### src/rtl/conv_fetch_if.sv
// conv_fetch_if: groups the conv_fetch_ctrl signals into one bundle.
//   master : the fetch controller. It receives start/cfg and the read data,
//            and it drives the read requests, the kernel, the window and the
//            position flags.
//   slave  : the environment, made up of the start source, the weight/fmap
//            memory and the MAC array.
// LEN_IN is the number of bits in one weight or fmap element.
interface conv_fetch_if #(parameter int LEN_IN = 8);
   logic                   in_start_conv;
   logic [2:0]             in_cfg_ci;
   logic [2:0]             in_cfg_co;
   logic [8*LEN_IN-1:0]    in_wdata;
   logic [8*LEN_IN-1:0]    in_fdata;
   logic                   out_readw_ctl;
   logic                   out_readi_ctl;
   logic [16*LEN_IN-1:0]   out_wreg;
   logic [24*LEN_IN-1:0]   out_win;
   logic                   out_win_valid;
   logic                   out_win_single;
   logic                   out_first_chnl;
   logic                   out_last_chnl;
   logic [5:0]             out_row;
   logic [4:0]             out_knl;
   logic                   out_end_fetch;

   modport master (
      input  in_start_conv, in_cfg_ci, in_cfg_co, in_wdata, in_fdata,
      output out_readw_ctl, out_readi_ctl, out_wreg, out_win, out_win_valid,
             out_win_single, out_first_chnl, out_last_chnl, out_row, out_knl,
             out_end_fetch
   );

   modport slave (
      output in_start_conv, in_cfg_ci, in_cfg_co, in_wdata, in_fdata,
      input  out_readw_ctl, out_readi_ctl, out_wreg, out_win, out_win_valid,
             out_win_single, out_first_chnl, out_last_chnl, out_row, out_knl,
             out_end_fetch
   );
endinterface

### src/rtl/conv_fetch_ctrl.sv
// conv_fetch_ctrl: the input-side sequencer of the CONV core.
// It walks the loops kernel -> channel -> output row -> column pair. Each
// output row takes one slot of CYC_ROW cycles:
//   cyc 0,1       : read weights (two halves of 8 elements each)
//   cyc 0..PAIRS-1: read fmap column pairs
//   the remaining cycles drain.
// Read data arrives one cycle after its request and is captured at the end of
// that next cycle. The 4x4 kernel and a 4-row x 6-column sliding window are
// kept here, together with flags that tell the MAC array which output
// positions the window can compute.
// Ports:
//   clk, rst : clock, asynchronous active-high reset
//   bus      : conv_fetch_if.master (start/cfg, read bus, kernel, window, flags)
module conv_fetch_ctrl #(
   parameter int LEN_IN   = 8,
   parameter int ROWS_OUT = 61,
   parameter int PAIRS    = 32,
   parameter int CYC_ROW  = 34
) (
   input  logic          clk,
   input  logic          rst,
   conv_fetch_if.master  bus
);

   typedef enum logic [1:0] {IDLE, RUN, DONE} state_t;

   localparam logic [5:0] CYC_LAST = 6'(CYC_ROW - 1);
   localparam logic [5:0] ROW_LAST = 6'(ROWS_OUT - 1);
   localparam logic [5:0] NPAIR    = 6'(PAIRS);

   state_t                 state_q;
   logic [5:0]             cyc_q, row_q, row_d;
   logic [4:0]             chnl_q, chnl_d, knl_q, knl_d;
   logic [4:0]             last_chnl_q, last_knl_q;
   logic                   first_q, lastc_q, end_q;
   logic [16*LEN_IN-1:0]   wreg_q;
   logic [24*LEN_IN-1:0]   win_q;
   logic                   run, slot_end, final_slot;

   // Count 8*(n+1) is stored as its last index, {n,3'b111}. Codes above 3
   // saturate to 3.
   function automatic logic [4:0] cfg_last(input logic [2:0] c);
      return {(c > 3'd3) ? 2'd3 : c[1:0], 3'b111};
   endfunction

   assign run        = (state_q == RUN);
   assign slot_end   = run && (cyc_q == CYC_LAST);
   assign final_slot = (row_q == ROW_LAST) && (chnl_q == last_chnl_q) &&
                       (knl_q == last_knl_q);

   // These are decoded from state, so the asynchronous reset drops them at once.
   assign bus.out_readw_ctl  = run && (cyc_q < 6'd2);
   assign bus.out_readi_ctl  = run && (cyc_q < NPAIR);
   assign bus.out_win_valid  = run && (cyc_q >= 6'd3);
   assign bus.out_win_single = run && (cyc_q == 6'd3);

   assign bus.out_wreg       = wreg_q;
   assign bus.out_win        = win_q;
   assign bus.out_first_chnl = first_q;
   assign bus.out_last_chnl  = lastc_q;
   assign bus.out_row        = row_q;
   assign bus.out_knl        = knl_q;
   assign bus.out_end_fetch  = end_q;

   // Loop nest advance that applies at the end of a slot.
   always_comb begin
      row_d  = row_q + 6'd1;
      chnl_d = chnl_q;
      knl_d  = knl_q;
      if (row_q == ROW_LAST) begin
         row_d = '0;
         if (chnl_q == last_chnl_q) begin
            chnl_d = '0;
            knl_d  = knl_q + 5'd1;
         end else begin
            chnl_d = chnl_q + 5'd1;
         end
      end
   end

   always_ff @(posedge clk or posedge rst) begin
      if (rst) begin
         state_q     <= IDLE;
         cyc_q       <= '0;
         row_q       <= '0;
         chnl_q      <= '0;
         knl_q       <= '0;
         last_chnl_q <= '0;
         last_knl_q  <= '0;
         first_q     <= 1'b0;
         lastc_q     <= 1'b0;
         end_q       <= 1'b0;
      end else begin
         end_q <= 1'b0;
         case (state_q)
            IDLE: if (bus.in_start_conv) begin
               state_q     <= RUN;
               last_chnl_q <= cfg_last(bus.in_cfg_ci);
               last_knl_q  <= cfg_last(bus.in_cfg_co);
               cyc_q       <= '0;
               row_q       <= '0;
               chnl_q      <= '0;
               knl_q       <= '0;
               first_q     <= 1'b1;
               lastc_q     <= 1'b0;    // there are always at least 8 channels
            end
            RUN: begin
               if (slot_end) begin
                  cyc_q <= '0;
                  if (final_slot) begin
                     state_q <= DONE;
                     end_q   <= 1'b1;
                     row_q   <= '0;
                     chnl_q  <= '0;
                     knl_q   <= '0;
                     first_q <= 1'b0;
                     lastc_q <= 1'b0;
                  end else begin
                     row_q   <= row_d;
                     chnl_q  <= chnl_d;
                     knl_q   <= knl_d;
                     first_q <= (chnl_d == 5'd0);
                     lastc_q <= (chnl_d == last_chnl_q);
                  end
               end else begin
                  cyc_q <= cyc_q + 6'd1;
               end
            end
            // A start held high keeps the block parked here. A new run needs
            // the start to go low and then high again.
            DONE: if (!bus.in_start_conv) state_q <= IDLE;
            default: state_q <= IDLE;
         endcase
      end
   end

   // Capture data one cycle after its request. The window is never cleared
   // between rows: stale columns are simply not flagged valid.
   always_ff @(posedge clk or posedge rst) begin
      if (rst) begin
         wreg_q <= '0;
         win_q  <= '0;
      end else if (run) begin
         if (cyc_q == 6'd1) wreg_q[0        +: 8*LEN_IN] <= bus.in_wdata;
         if (cyc_q == 6'd2) wreg_q[8*LEN_IN +: 8*LEN_IN] <= bus.in_wdata;
         if ((cyc_q >= 6'd1) && (cyc_q <= NPAIR))
            win_q <= {bus.in_fdata, win_q[24*LEN_IN-1:8*LEN_IN]};
      end
   end

endmodule

### src/flat_wrapper.sv
// flat-port wrapper written by rule: the top's interface ports become plain ports
module conv_fetch_ctrl_flat 
#(
   parameter int LEN_IN   = 8,
   parameter int ROWS_OUT = 61,
   parameter int PAIRS    = 32,
   parameter int CYC_ROW  = 34
)
  (clk, rst, bus_in_start_conv, bus_in_cfg_ci, bus_in_cfg_co, bus_in_wdata, bus_in_fdata, bus_out_readw_ctl, bus_out_readi_ctl, bus_out_wreg, bus_out_win, bus_out_win_valid, bus_out_win_single, bus_out_first_chnl, bus_out_last_chnl, bus_out_row, bus_out_knl, bus_out_end_fetch);
  conv_fetch_if #(.LEN_IN(LEN_IN)) bus_i ();
  input  logic clk;
  input  logic rst;
  input wire logic [$bits(bus_i.in_start_conv)-1:0] bus_in_start_conv;
  input wire logic [$bits(bus_i.in_cfg_ci)-1:0] bus_in_cfg_ci;
  input wire logic [$bits(bus_i.in_cfg_co)-1:0] bus_in_cfg_co;
  input wire logic [$bits(bus_i.in_wdata)-1:0] bus_in_wdata;
  input wire logic [$bits(bus_i.in_fdata)-1:0] bus_in_fdata;
  output wire logic [$bits(bus_i.out_readw_ctl)-1:0] bus_out_readw_ctl;
  output wire logic [$bits(bus_i.out_readi_ctl)-1:0] bus_out_readi_ctl;
  output wire logic [$bits(bus_i.out_wreg)-1:0] bus_out_wreg;
  output wire logic [$bits(bus_i.out_win)-1:0] bus_out_win;
  output wire logic [$bits(bus_i.out_win_valid)-1:0] bus_out_win_valid;
  output wire logic [$bits(bus_i.out_win_single)-1:0] bus_out_win_single;
  output wire logic [$bits(bus_i.out_first_chnl)-1:0] bus_out_first_chnl;
  output wire logic [$bits(bus_i.out_last_chnl)-1:0] bus_out_last_chnl;
  output wire logic [$bits(bus_i.out_row)-1:0] bus_out_row;
  output wire logic [$bits(bus_i.out_knl)-1:0] bus_out_knl;
  output wire logic [$bits(bus_i.out_end_fetch)-1:0] bus_out_end_fetch;
  assign bus_i.in_start_conv = bus_in_start_conv;
  assign bus_i.in_cfg_ci = bus_in_cfg_ci;
  assign bus_i.in_cfg_co = bus_in_cfg_co;
  assign bus_i.in_wdata = bus_in_wdata;
  assign bus_i.in_fdata = bus_in_fdata;
  assign bus_out_readw_ctl = bus_i.out_readw_ctl;
  assign bus_out_readi_ctl = bus_i.out_readi_ctl;
  assign bus_out_wreg = bus_i.out_wreg;
  assign bus_out_win = bus_i.out_win;
  assign bus_out_win_valid = bus_i.out_win_valid;
  assign bus_out_win_single = bus_i.out_win_single;
  assign bus_out_first_chnl = bus_i.out_first_chnl;
  assign bus_out_last_chnl = bus_i.out_last_chnl;
  assign bus_out_row = bus_i.out_row;
  assign bus_out_knl = bus_i.out_knl;
  assign bus_out_end_fetch = bus_i.out_end_fetch;
  conv_fetch_ctrl #(.LEN_IN(LEN_IN), .ROWS_OUT(ROWS_OUT), .PAIRS(PAIRS), .CYC_ROW(CYC_ROW)) u_core (.clk(clk), .rst(rst), .bus(bus_i));
endmodule
### config.mk
export PLATFORM = asap7
export DESIGN_NAME = conv_fetch_ctrl_flat
export DESIGN_NICKNAME = d
export VERILOG_FILES = /design/src/rtl/conv_fetch_if.sv /design/src/rtl/conv_fetch_ctrl.sv /design/src/flat_wrapper.sv
export SDC_FILE = /design/constraint.sdc
export NUM_CORES = 1
export LEC_CHECK = 0
export ABC_AREA = 1
export BUFFER_PORTS_ARGS = -buffer_cell BUFx4_ASAP7_75t_R
export CORE_MARGIN = 1
export CORE_UTILIZATION = 59
export CORNER = BC
export DETAILED_ROUTE_END_ITERATION = 12
export MAX_ROUTING_LAYER = M5
export PLACE_DENSITY_LB_ADDON = 0.08
export SLEW_MARGIN = 20
export SYNTH_ARGS = -nofsm -noshare
export SYNTH_HDL_FRONTEND = slang
export SYNTH_SLANG_ARGS = --single-unit
### constraint.sdc
# times in ps, capacitances in fF
create_clock -name clk -period 1390 [get_ports clk]
set_input_delay 278 -clock clk [delete_from_list [all_inputs] [get_ports clk]]
set_output_delay 278 -clock clk [all_outputs]
set_load 2 [all_outputs]
; ---- Word-level counts from Yosys, hierarchy flattened
; Index checks and enable logic that the tools add are counted.
; Widths: inputs -> output; s select.
[classes]
mux = 36
n_eq_ne = 16
add_sub_neg = 4
magnitude_cmp = 7
reduce_logical = 19
[op_table]
columns = cell, n
row1 = $mux 5, 9
row2 = $mux 6, 5
row3 = $pmux 6 s2, 2
row4 = $pmux 5 s2, 2
row5 = $eq 5x5->1, 3
row6 = $add 6x1->6 const B, 2
row7 = $eq 6x2->1 const B, 2
row8 = $eq 6x6->1 const B, 2
row9 = $mux 2, 6
row10 = $add 5x1->5 const B, 2
row11 = $reduce_and 2->1, 5
row12 = $mux 1, 9
row13 = $logic_and 1x1->1, 8
row14 = $ne 2x2->1 const B, 4
row15 = $eq 6x1->1 const B, 1
row16 = $ge 6x1->1 const B, 1
row17 = $ge 6x2->1 const B, 1
row18 = $gt 3x2->1 const B, 2
row19 = $le 6x6->1 const B, 1
row20 = $lt 6x2->1 const B, 1
row21 = $lt 6x6->1 const B, 1
row22 = $ne 3x3->1 const B, 2
row23 = $pmux 2 s3, 1
row24 = $logic_not 5->1, 1
row25 = other kinds (8), 9
[word_totals]
word_cells = 95
out_inout_bits = 338
register_bits = 357

; ---- Longest topological paths before layout
; Gate-level depths: netlist (run 1).
[logic_depth]
word_depth = 7
ltp_mapped = 11

; ---- Worst setup path before layout (run 1)
; OpenSTA, ideal clock, no wires.
[synth_path]
kind = input port to flip-flop
startpoint = input bus_in_start_conv
endpoint = register u_core.knl_q[0], in the netlist u_core.bus.out_knl[0]
setup_slack_ps = 975.4
setup_time_ps = 14.7
t_arrival_ps = 399.9
stages = 6
path_buffers = 0
required_ps = 1375.3
cell_sequence = AND3x1 > INVx2 > NAND2x2 > OAI21x1 > INVx1 > AO21x1
[synth_between]
elab_chain_cells = 2
[synth_rtl]
columns = item, line
row1 = start: declaration, flat_wrapper.sv:13  ; input wire logic [$bits(bus_i.in_start_conv)-1:0] bus_in_start_conv;
row2 = $ne 2x2->1 (no source line), n/a
row3 = $reduce_and 5->1 (no source line), n/a
row4 = end signal: assignment, conv_fetch_ctrl.sv:121  ; knl_q <= knl_d;
row5 = end: declaration, conv_fetch_ctrl.sv:33  ; logic [4:0] chnl_q, chnl_d, knl_q, knl_d;
; Every way passes these cells.
; A chain may end at the register's enable or synchronous reset.

==> run summary, run 1 <==
- 3 — maximum buffer depth of the clock tree
- 503 ps — shortest clock period the worst path allows after layout
- 0 — Post CTS Setup Buffer Count
- 845 ps — post-place setup slack
- 133 sq um — register area
- BUFx6f_ASAP7_75t_R — Slowest cell on crit path
- 1 — yosys synthesis warning count
- 0 — number of nets with antenna violations after routing
- 56.3% — sequential fraction of the synthesis area
- 73 — # rows
- 4 — Initial DRT Pass Iterations
- 2574 — number of placed instances with taps included
- 8050 microns — first-pass GRT wire length
- 352 — clock tree sinks
- 747 microns — routed length on M4
- 60.2% — initial core utilization
- async pin — sort of element at the end of the critical path
- 352 — flip-flop and latch count after synthesis
- 2.32 mW — power after layout
- 75.1 sq um — multi-input combinational cell area
- 41 — number of max-slew violations in the final report
- 595 ps — CP Data Arrival Time
- 887 ps — post-layout worst setup margin
- 564 — first-iteration detailed-routing DRC count
- 0 — endpoints failing hold
- 71 ps — Worst path max stage delay
- 1482 ps — Worst Path Required
- 16600 — number of vias in the routed layout
- built — CTS tree
- 0 — number of gates resized after CTS
- 1985 — fill cell count
- BUFx6f_ASAP7_75t_R — Most Frequent Cell on Critical Path
- 237 sq um — area of the mapped netlist
- 0.650 — weighted congestion reported at the end of routability-driven placement
- 1.99 GHz — top achievable clock speed
- max-slew violations — violated checks
- 0 ps — setup TNS after final layout
- 2646 — final cell count without fillers
- 474 — IO Port Bufs
- 37 — count of cell types in the netlist
- 0 — CTS Hold Bufs
- 143 — maximum fanout count along the critical path
- 30.0% — Area growth syn-to-layout
- 140 nW — cell leakage power
- 1667 — count of mapped cells out of synthesis
- 0 — max cap viols
- input pin — kind of start point of the critical path
- 0.00360 V — Max rail drop VDD
- 28.4% — fraction of layout instances using a drive strength above 1
- 36.2% — fin crit share
- 22.0 microns — width of the die
- 1.99 microns — final routed wire length divided by cell count
- input pin to async pin — Crit Path Class
- 40 — clock buffers created by TritonCTS
- 16.9% — total global-route track usage
- 2609 — net total in the final layout
- 359 ps — slew of the pin with the lowest slew margin
- 394 sq um — core box area
- 12 ps — register clock-pin slew on the reported worst setup and hold paths
- 0 — Remaining DRCs
- 22.0 microns — Die Ht
- 475 — I/O pins
- 15600 — number of global-route vias before repair
- 0 — antenna fix cells
- 144 — pin count of the biggest net entering global routing
- 3970 microns — detailed placer's ending HPWL
- 486 sq um — die area
- -12.1% — normalized max-slew margin
- 0 — number of setup violations in the final report
- 6.28 — number of vias per cell
- BUFx4_ASAP7_75t_R — buffer cell driving the clock tree root
- 1620 microns — M2 wire length
- no — RSZ-0062 raised after global routing
- 5.27 ps — final clock skew
- 0 — GRT overflow
- flop to flop — class of the most critical hold timing path
- BUFx4 -> INVx3 -> BUFx6f -> BUFx6f — worst path cell trace
- 5270 microns — total wirelength of the detailed-routed design
- 75 ps — clock network latency to the later pin of the worst-skew pair
- 2530 microns — sum of M3 wire segment lengths after detailed routing
- 0.142 sq um — Mapped Avg Cell Area
- 2 — total number of H-tree levels
- finished with violations — status
- 7520 nW/um^2 — total power divided by cell area
-- final cells by class --
| cell class | count | area share (%) |
|---|---|---|
| clock buffer | 67 | 3.33 |
| clock inverter | 3 | 0.0805 |
| inverter | 437 | 6.27 |
| multi-input combinational | 805 | 24.4 |
| sequential | 352 | 43.3 |
| tap | 146 | 1.38 |
| tie | 352 | 5.00 |
| timing repair buffer | 484 | 16.3 |
-- report_power, final --
group | internal [mW] | total, mW | leakage (nW) | switching (mW)
Combinational | 0.635 | 1.23 | 90.5 | 0.597
Clock | 0.186 | 0.319 | 8.89 | 0.133
Sequential | 0.656 | 0.765 | 40.7 | 0.109
-- cell usage in the layout (no fill, tap or decap), types with 13 or more instances in the layout --
cell | synthesis | layout
AO21x1_ASAP7_75t_R | 237 | 237
AO21x2_ASAP7_75t_R | 40 | 40
BUFx2_ASAP7_75t_R | 0 | 13
BUFx4_ASAP7_75t_R | 0 | 479
BUFx8_ASAP7_75t_R | 0 | 45
DFFASRHQNx1_ASAP7_75t_R | 352 | 352
INVx1_ASAP7_75t_R | 432 | 431
NAND2x1_ASAP7_75t_R | 94 | 93
NOR2x1_ASAP7_75t_R | 278 | 278
OA21x2_ASAP7_75t_R | 75 | 75
TIEHIx1_ASAP7_75t_R | 1 | 352
-- through the flow --
step                      utilization, %  hold slack, ps  area [sq um]
after global routing                78.2            44.2           308
after detailed placement            75.4            43.1           297
after global placement              75.4            42.9           297
after CTS                           78.1            44.1           307
after floorplan                        -            38.3           252
final                               78.2            43.5           308
-- cell usage after synthesis, drive strengths merged --
| cell type | number | area share, % |
|---|---|---|
| NOR3 | 1 | 0.068 |
| OR2 | 1 | 0.037 |
| OAI22 | 1 | 0.062 |
| AOI21 | 5 | 0.25 |
| TIEHI | 1 | 0.018 |
| INV | 437 | 8.1 |
| AO32 | 6 | 0.30 |
| XOR2 | 9 | 0.62 |
| AND2 | 12 | 0.44 |
| NAND2 | 96 | 3.6 |
| OR4 | 2 | 0.086 |
| BUF | 72 | 3.9 |
| XNOR2 | 4 | 0.27 |
| DFFASRHQN | 352 | 56 |
| NOR2 | 282 | 11 |
| OA21 | 75 | 3.2 |
| OAI21 | 12 | 0.59 |
| AND3 | 10 | 0.42 |
| AO21 | 277 | 10 |
| AO221 | 1 | 0.062 |
| AO22 | 4 | 0.22 |
| NAND3 | 4 | 0.27 |
| AOI22 | 1 | 0.062 |
| AND4 | 2 | 0.092 |
-- flip-flops by register name, summed over array words and instances (netlist names) --
register / cells
u_core.bus.out_wreg: 128
u_core.bus.out_end_fetch: 1
u_core.last_knl_q: 2
u_core.bus.out_row: 6
u_core.cyc_q: 6
u_core.last_chnl_q: 3
u_core.bus.out_last_chnl: 1
u_core.bus.out_knl: 5
u_core.bus.out_win: 192
u_core.bus.out_first_chnl: 1
u_core.chnl_q: 5
u_core.state_q: 2
-- logic make-up after synthesis --
group,count (synthesis),synth area share [%]
compound gates,382,15.2
simple gates,410,15.5
flops,352,56.3
xor+xnor,13,0.886
other cells,1,0.0185
buf+inv,509,12.0
-- worst paths after layout --
check                                                      start                               endpoint  slack (ps)  cells past startpoint
setup / recovery                                             rst    u_core.bus.out_win[126]$_DFFE_PP0P_         887                      4
hold / removal             u_core.bus.out_first_chnl$_DFFE_PP0P_  u_core.bus.out_first_chnl$_DFFE_PP0P_          43                      1
setup reg to reg                   u_core.state_q[1]$_DFFE_PP0P_    u_core.bus.out_win[167]$_DFFE_PP0P_        1035                      8
hold reg to reg            u_core.bus.out_first_chnl$_DFFE_PP0P_  u_core.bus.out_first_chnl$_DFFE_PP0P_          43                      1
max in group clk                   u_core.state_q[0]$_DFFE_PP0P_                      bus_out_readw_ctl         889                      4
min in group asynchronous                                    rst    u_core.bus.out_wreg[60]$_DFFE_PP0P_         241                      2
-- worst max-delay path, delay by kind of cell --
kind	cells	cell delay, ps
buffers and inverters	4	202
-- routing by layer --
metal / GRT usage, % / share of wire (%) / vias to the layer above
M7: - / 0 / -
M6: - / 0 / 0
M5: 5.45 / 7.0 / 0
M4: 5.54 / 14 / 353
M3: 26.2 / 48 / 1303
M2: 26.9 / 31 / 8759
M1: - / - / 6199
No activity file was read; power rests on OpenSTA's default activity.
==> run 2: changes to the inputs <==
--- a/config.mk
+++ b/config.mk
@@ -8,7 +8,7 @@
 export ABC_AREA = 1
 export BUFFER_PORTS_ARGS = -buffer_cell BUFx4_ASAP7_75t_R
 export CORE_MARGIN = 1
-export CORE_UTILIZATION = 59
+export CORE_UTILIZATION = 54
 export CORNER = BC
 export DETAILED_ROUTE_END_ITERATION = 12
 export MAX_ROUTING_LAYER = M5
==> constraint.sdc (replaced) <==
# times in ps, capacitances in fF
create_clock -name clk -period 479 [get_ports clk]
set_input_delay 95.8 -clock clk [delete_from_list [all_inputs] [get_ports clk]]
set_output_delay 95.8 -clock clk [all_outputs]
set_load 2 [all_outputs]
==> run summary, run 2 (same netlist as run 1, synthesis figures left out) <==
- finished clean — status
- 173 ps — post-place setup slack
- 0 — GRT overflow
- 22.9 microns — width of the die
- 139 ps — post-layout worst setup margin
- DFFASRHQNx1_ASAP7_75t_R — Slowest cell on crit path
- 8160 microns — first-pass GRT wire length
- 0 — number of setup violations in the final report
- 0 — CTS Hold Bufs
- 21600 nW/um^2 — total power divided by cell area
- 6.22 — number of vias per cell
- 140 nW — cell leakage power
- 88 — pin count of the biggest net entering global routing
- 434 sq um — core box area
- 2.94 GHz — top achievable clock speed
- 77 — # rows
- 0 — antenna fix cells
- u_core.state_q[1]$_DFFE_PP0P_ — start of the worst register-to-register path
- flop — sort of element at the end of the critical path
- 139 ps — minimum setup slack among reg-to-reg paths
- 2 — total number of H-tree levels
- 0 — number of max-slew violations in the final report
- 75 ps — clock network latency to the later pin of the worst-skew pair
- 527 sq um — die area
- 61 ps — Worst path max stage delay
- 28.7% — fraction of layout instances using a drive strength above 1
- 15.8% — total global-route track usage
- 0 — Remaining DRCs
- 475 — I/O pins
- 75.1 sq um — multi-input combinational cell area
- 0.00777 V — Max rail drop VDD
- BUFx4_ASAP7_75t_R — leading cell type in the layout, fill and taps excluded
- 340 ps — shortest clock period the worst path allows after layout
- 70.9% — fin crit share
- flop — kind of start point of the critical path
- 352 — clock tree sinks
- 4110 microns — detailed placer's ending HPWL
- 40.5% — normalized max-slew margin
- 192 — Largest register FFs
- 0.626 — weighted congestion reported at the end of routability-driven placement
- 0 — endpoints failing hold
- 54.5% — initial core utilization
- 4.77 ps — final clock skew
- 4 — Initial DRT Pass Iterations
- u_core.state_q[1]$_DFFE_PP0P_ — beginning of the critical path
- 16600 — number of vias in the routed layout
- u_core.bus.out_win[172]$_DFFE_PP0P_ — endpoint of the worst setup timing path
- 474 — IO Port Bufs
- 133 sq um — register area
- 0 ps — setup TNS after final layout
- BUFx4_ASAP7_75t_R — buffer cell driving the clock tree root
- 191 ps — slew of the pin with the lowest slew margin
- 12 ps — register clock-pin slew on the reported worst setup and hold paths
- 5350 microns — total wirelength of the detailed-routed design
- 41 — clock buffers created by TritonCTS
- 0 — Post CTS Setup Buffer Count
- 2.01 microns — final routed wire length divided by cell count
- 30.3% — Area growth syn-to-layout
- 0 — number of nets with antenna violations after routing
- 0 — max cap viols
- 15300 — number of global-route vias before repair
- u_core.bus.out_win[172]$_DFFE_PP0P_ — reg-to-reg endpoint
- 2331 — fill cell count
- flop to flop — Crit Path Class
- 2620 — net total in the final layout
- 3 — maximum buffer depth of the clock tree
- 6.66 mW — power after layout
- input pin to async pin — class of the most critical hold timing path
- 536 ps — Worst Path Required
- 397 ps — CP Data Arrival Time
- 83 — maximum fanout count along the critical path
- BUFx4_ASAP7_75t_R, INVx1_ASAP7_75t_R, DFFASRHQNx1_ASAP7_75t_R, TIEHIx1_ASAP7_75t_R, NOR2x1_ASAP7_75t_R — top library cells by usage in the layout, fill and taps aside
- 0 — number of gates resized after CTS
- INVx4 -> NOR2x2 -> INVx5 -> AO221x2 -> BUFx6f -> NAND2x1 -> OA21x2 — worst path cell trace
- 590 — first-iteration detailed-routing DRC count
- built — CTS tree
- no — RSZ-0062 raised after global routing
- 22.9 microns — Die Ht
- 7 — Worst R2R Path Depth
run 2: cell count changes in the layout (fill, tap and decap cells not counted), sizes merged:
cell	previous run	this run
BUF	551	561
INV	440	439
run 2: critical path, delay by kind of cell, from the launching register on:
family	cells	cell delay, ps
AO/OA/AOI/OAI	2	74
AND/OR/NAND/NOR	2	53
flip-flops	1	60
buffers and inverters	3	65
run 2: worst min-delay path by stage:
stage	endpoint	cells after the start	slack [ps]	start
2_1_floorplan	u_core.bus.out_first_chnl$_DFFE_PP0P_	1	38	u_core.bus.out_first_chnl$_DFFE_PP0P_
6_report	u_core.bus.out_row[5]$_DFFE_PP0P_	2	38	rst
3_3_place_gp	u_core.bus.out_first_chnl$_DFFE_PP0P_	1	41	u_core.bus.out_first_chnl$_DFFE_PP0P_
5_1_grt	u_core.bus.out_row[5]$_DFFE_PP0P_	2	32	rst
3_5_place_dp	u_core.bus.out_first_chnl$_DFFE_PP0P_	1	40	u_core.bus.out_first_chnl$_DFFE_PP0P_
4_1_cts	u_core.bus.out_win[154]$_DFFE_PP0P_	2	35	bus_in_fdata[26]
run 2: layout make-up:
cell class	count	share of cell area [%]
clock inverters	2	0.0567
repair buffers	494	16.4
well taps	154	1.45
inverters	437	6.27
flip-flops and latches	352	43.2
tie cells	352	4.99
multi-input cells	805	24.3
clock buffers	67	3.31
run 2: routing by layer:
layer / vias to the layer above / wire [microns] / track usage [%]
M7: - / 0 / -
M3: 1132 / 2540 / 23.7
M2: 8880 / 1780 / 26.3
M5: 0 / 342 / 4.45
M6: 0 / 0 / -
M1: 6218 / - / -
M4: 329 / 686 / 5.46
run 2: metrics by stage:
stage / hold slack (ps) / instance area, sq um / util [%] / instances
3_3_place_gp: 40.5 / 298 / 68.7 / 2594
6_report: 37.8 / 309 / 71.1 / 2663
4_1_cts: 35.0 / 309 / 71.1 / 2663
2_1_floorplan: 38.3 / 252 / - / 2018
5_1_grt: 32.2 / 309 / 71.1 / 2663
3_5_place_dp: 40.4 / 298 / 68.7 / 2594
run 2: where the power goes:
part / leakage [nW] / switching, mW / internal, mW
logic: 90.8 / 1.73 / 1.80
registers: 40.7 / 0.313 / 1.90
clock network: 8.76 / 0.384 / 0.535
total: 140 / 2.43 / 4.23
==> run 3: changes to the inputs <==
==> constraint.sdc (replaced) <==
# times in ps, capacitances in fF
create_clock -name clk -period 357 [get_ports clk]
set_input_delay 71.4 -clock clk [delete_from_list [all_inputs] [get_ports clk]]
set_output_delay 71.4 -clock clk [all_outputs]
set_load 2 [all_outputs]
==> run summary, run 3 (same netlist as run 1, synthesis figures left out) <==
- 0 — number of max-slew violations in the final report
- 491 — first-iteration detailed-routing DRC count
- BUFx4_ASAP7_75t_R, INVx1_ASAP7_75t_R, DFFASRHQNx1_ASAP7_75t_R, TIEHIx1_ASAP7_75t_R, NOR2x1_ASAP7_75t_R — top library cells by usage in the layout, fill and taps aside
- input pin to async pin — class of the most critical hold timing path
- 15300 — number of global-route vias before repair
- 2 — Crit path buffers/inverters
- primary output — sort of element at the end of the critical path
- finished clean — status
- 300 sq um — post-placement cell area
- 77.2 ps — post-place setup slack
- 0 — max cap viols
- 4210 microns — detailed placer's ending HPWL
- INVx3 -> AND3x4 -> AND3x1 -> BUFx4 — worst path cell trace
- 75 ps — clock network latency to the later pin of the worst-skew pair
- 59.4% — normalized max-slew margin
- 2681 — final cell count without fillers
- 297 ps — shortest clock period the worst path allows after layout
- 0 — antenna fix cells
- 2 — total number of H-tree levels
- 22.9 microns — Die Ht
- 225 ps — CP Data Arrival Time
- 8300 microns — first-pass GRT wire length
- 2353 — fill cell count
- 143 nW — cell leakage power
- 60.2 ps — post-layout worst setup margin
- 0 ps — setup TNS after final layout
- 16700 — number of vias in the routed layout
- 286 ps — Worst Path Required
- 0.635 — weighted congestion reported at the end of routability-driven placement
- 83.1% — fin crit share
- 0 — number of setup violations in the final report
- 12 ps — register clock-pin slew on the reported worst setup and hold paths
- 31.3% — Area growth syn-to-layout
- 0 — Remaining DRCs
- 54.5% — initial core utilization
- 77 — # rows
- 127 — pin count of the biggest net entering global routing
- 311 sq um — final standard cell area without fillers
- 474 — IO Port Bufs
- 29.2% — fraction of layout instances using a drive strength above 1
- 0.0102 V — Max rail drop VDD
- BUFx4_ASAP7_75t_R — leading cell type in the layout, fill and taps excluded
- 130 ps — slew of the pin with the lowest slew margin
- u_core.state_q[1]$_DFFE_PP0P_ — start of the worst register-to-register path
- 6.22 — number of vias per cell
- 0 — GRT overflow
- 475 — I/O pins
- 3 — maximum buffer depth of the clock tree
- 0 — number of nets with antenna violations after routing
- flip-flops — top cell family by delay on the critical path
- 3.37 GHz — top achievable clock speed
- 5440 microns — total wirelength of the detailed-routed design
- 71.6% — Util after Layout
- BUFx4_ASAP7_75t_R — buffer cell driving the clock tree root
- flop — kind of start point of the critical path
- 16.1% — total global-route track usage
- 41 — clock buffers created by TritonCTS
- DFFASRHQNx1_ASAP7_75t_R — Slowest cell on crit path
- 0 — CTS Hold Bufs
- 29000 nW/um^2 — total power divided by cell area
- 527 sq um — die area
- built — CTS tree
- 192 — Largest register FFs
- 5.23 ps — final clock skew
- 4 — Initial DRT Pass Iterations
- 22.9 microns — width of the die
- 6 — maximum fanout count along the critical path
- 0 — number of gates resized after CTS
- 0 — Post CTS Setup Buffer Count
- 2608 — number of placed instances with taps included
- 2635 — net total in the final layout
- 0 — endpoints failing hold
- 61 ps — Worst path max stage delay
- 2.03 microns — final routed wire length divided by cell count
- u_core.state_q[0]$_DFFE_PP0P_ — beginning of the critical path
- no — RSZ-0062 raised after global routing
- 352 — clock tree sinks
- 434 sq um — core box area
- flop to primary output — Crit Path Class
-- run 3: cell types whose count changed in the layout (fill, tap and decap cells not counted), moves of 2 or more --
cell / delta
BUFx3_ASAP7_75t_R: +8
BUFx8_ASAP7_75t_R: +2
BUFx6f_ASAP7_75t_R: +6
BUFx2_ASAP7_75t_R: +2
-- run 3: power by group --
part	internal [mW]	total, mW	switching, mW
registers	2.55	2.98	0.429
logic	2.43	4.77	2.34
clock network	0.747	1.26	0.518
-- run 3: per-stage QoR --
step	hold slack [ps]	total power [mW]
3_5_place_dp	40.4	7.78
3_3_place_gp	41.3	7.73
5_1_grt	0.777	9.31
2_1_floorplan	38.3	6.38
6_report	6.96	9.02
4_1_cts	11.4	9.05
-- run 3: final timing paths --
check                      depth (start not counted)                                    end  slack [ps]
hold reg to reg                                    1  u_core.bus.out_first_chnl$_DFFE_PP0P_          41
setup / recovery                                   4                      bus_out_readw_ctl          60
setup reg to reg                                   7    u_core.bus.out_win[174]$_DFFE_PP0P_          67
min in group clk                                   2    u_core.bus.out_win[155]$_DFFE_PP0P_          16
hold / removal                                     2    u_core.bus.out_win[191]$_DFFE_PP0P_           7
max in group asynchronous                          4    u_core.bus.out_wreg[22]$_DFFE_PP0P_         235
-- run 3: layer usage --
layer,routed length (microns),GRT usage (%)
M7,0,-
M6,0,-
M5,317,4.48
M4,675,4.72
M3,2650,24.9
M2,1800,26.7
-- run 3: layout make-up --
class / instances / area (sq um) / area share, %
Timing Repair Buffer: 509 / 52.5 / 16.9
Clock inverter: 1 / 0.0729 / 0.0234
Tie cell: 352 / 15.4 / 4.95
Tap cell: 154 / 4.49 / 1.44
Multi-Input combinational cell: 805 / 75.1 / 24.1
Clock buffer: 71 / 10.7 / 3.44
Inverter: 437 / 19.4 / 6.23
Sequential cell: 352 / 133 / 42.9
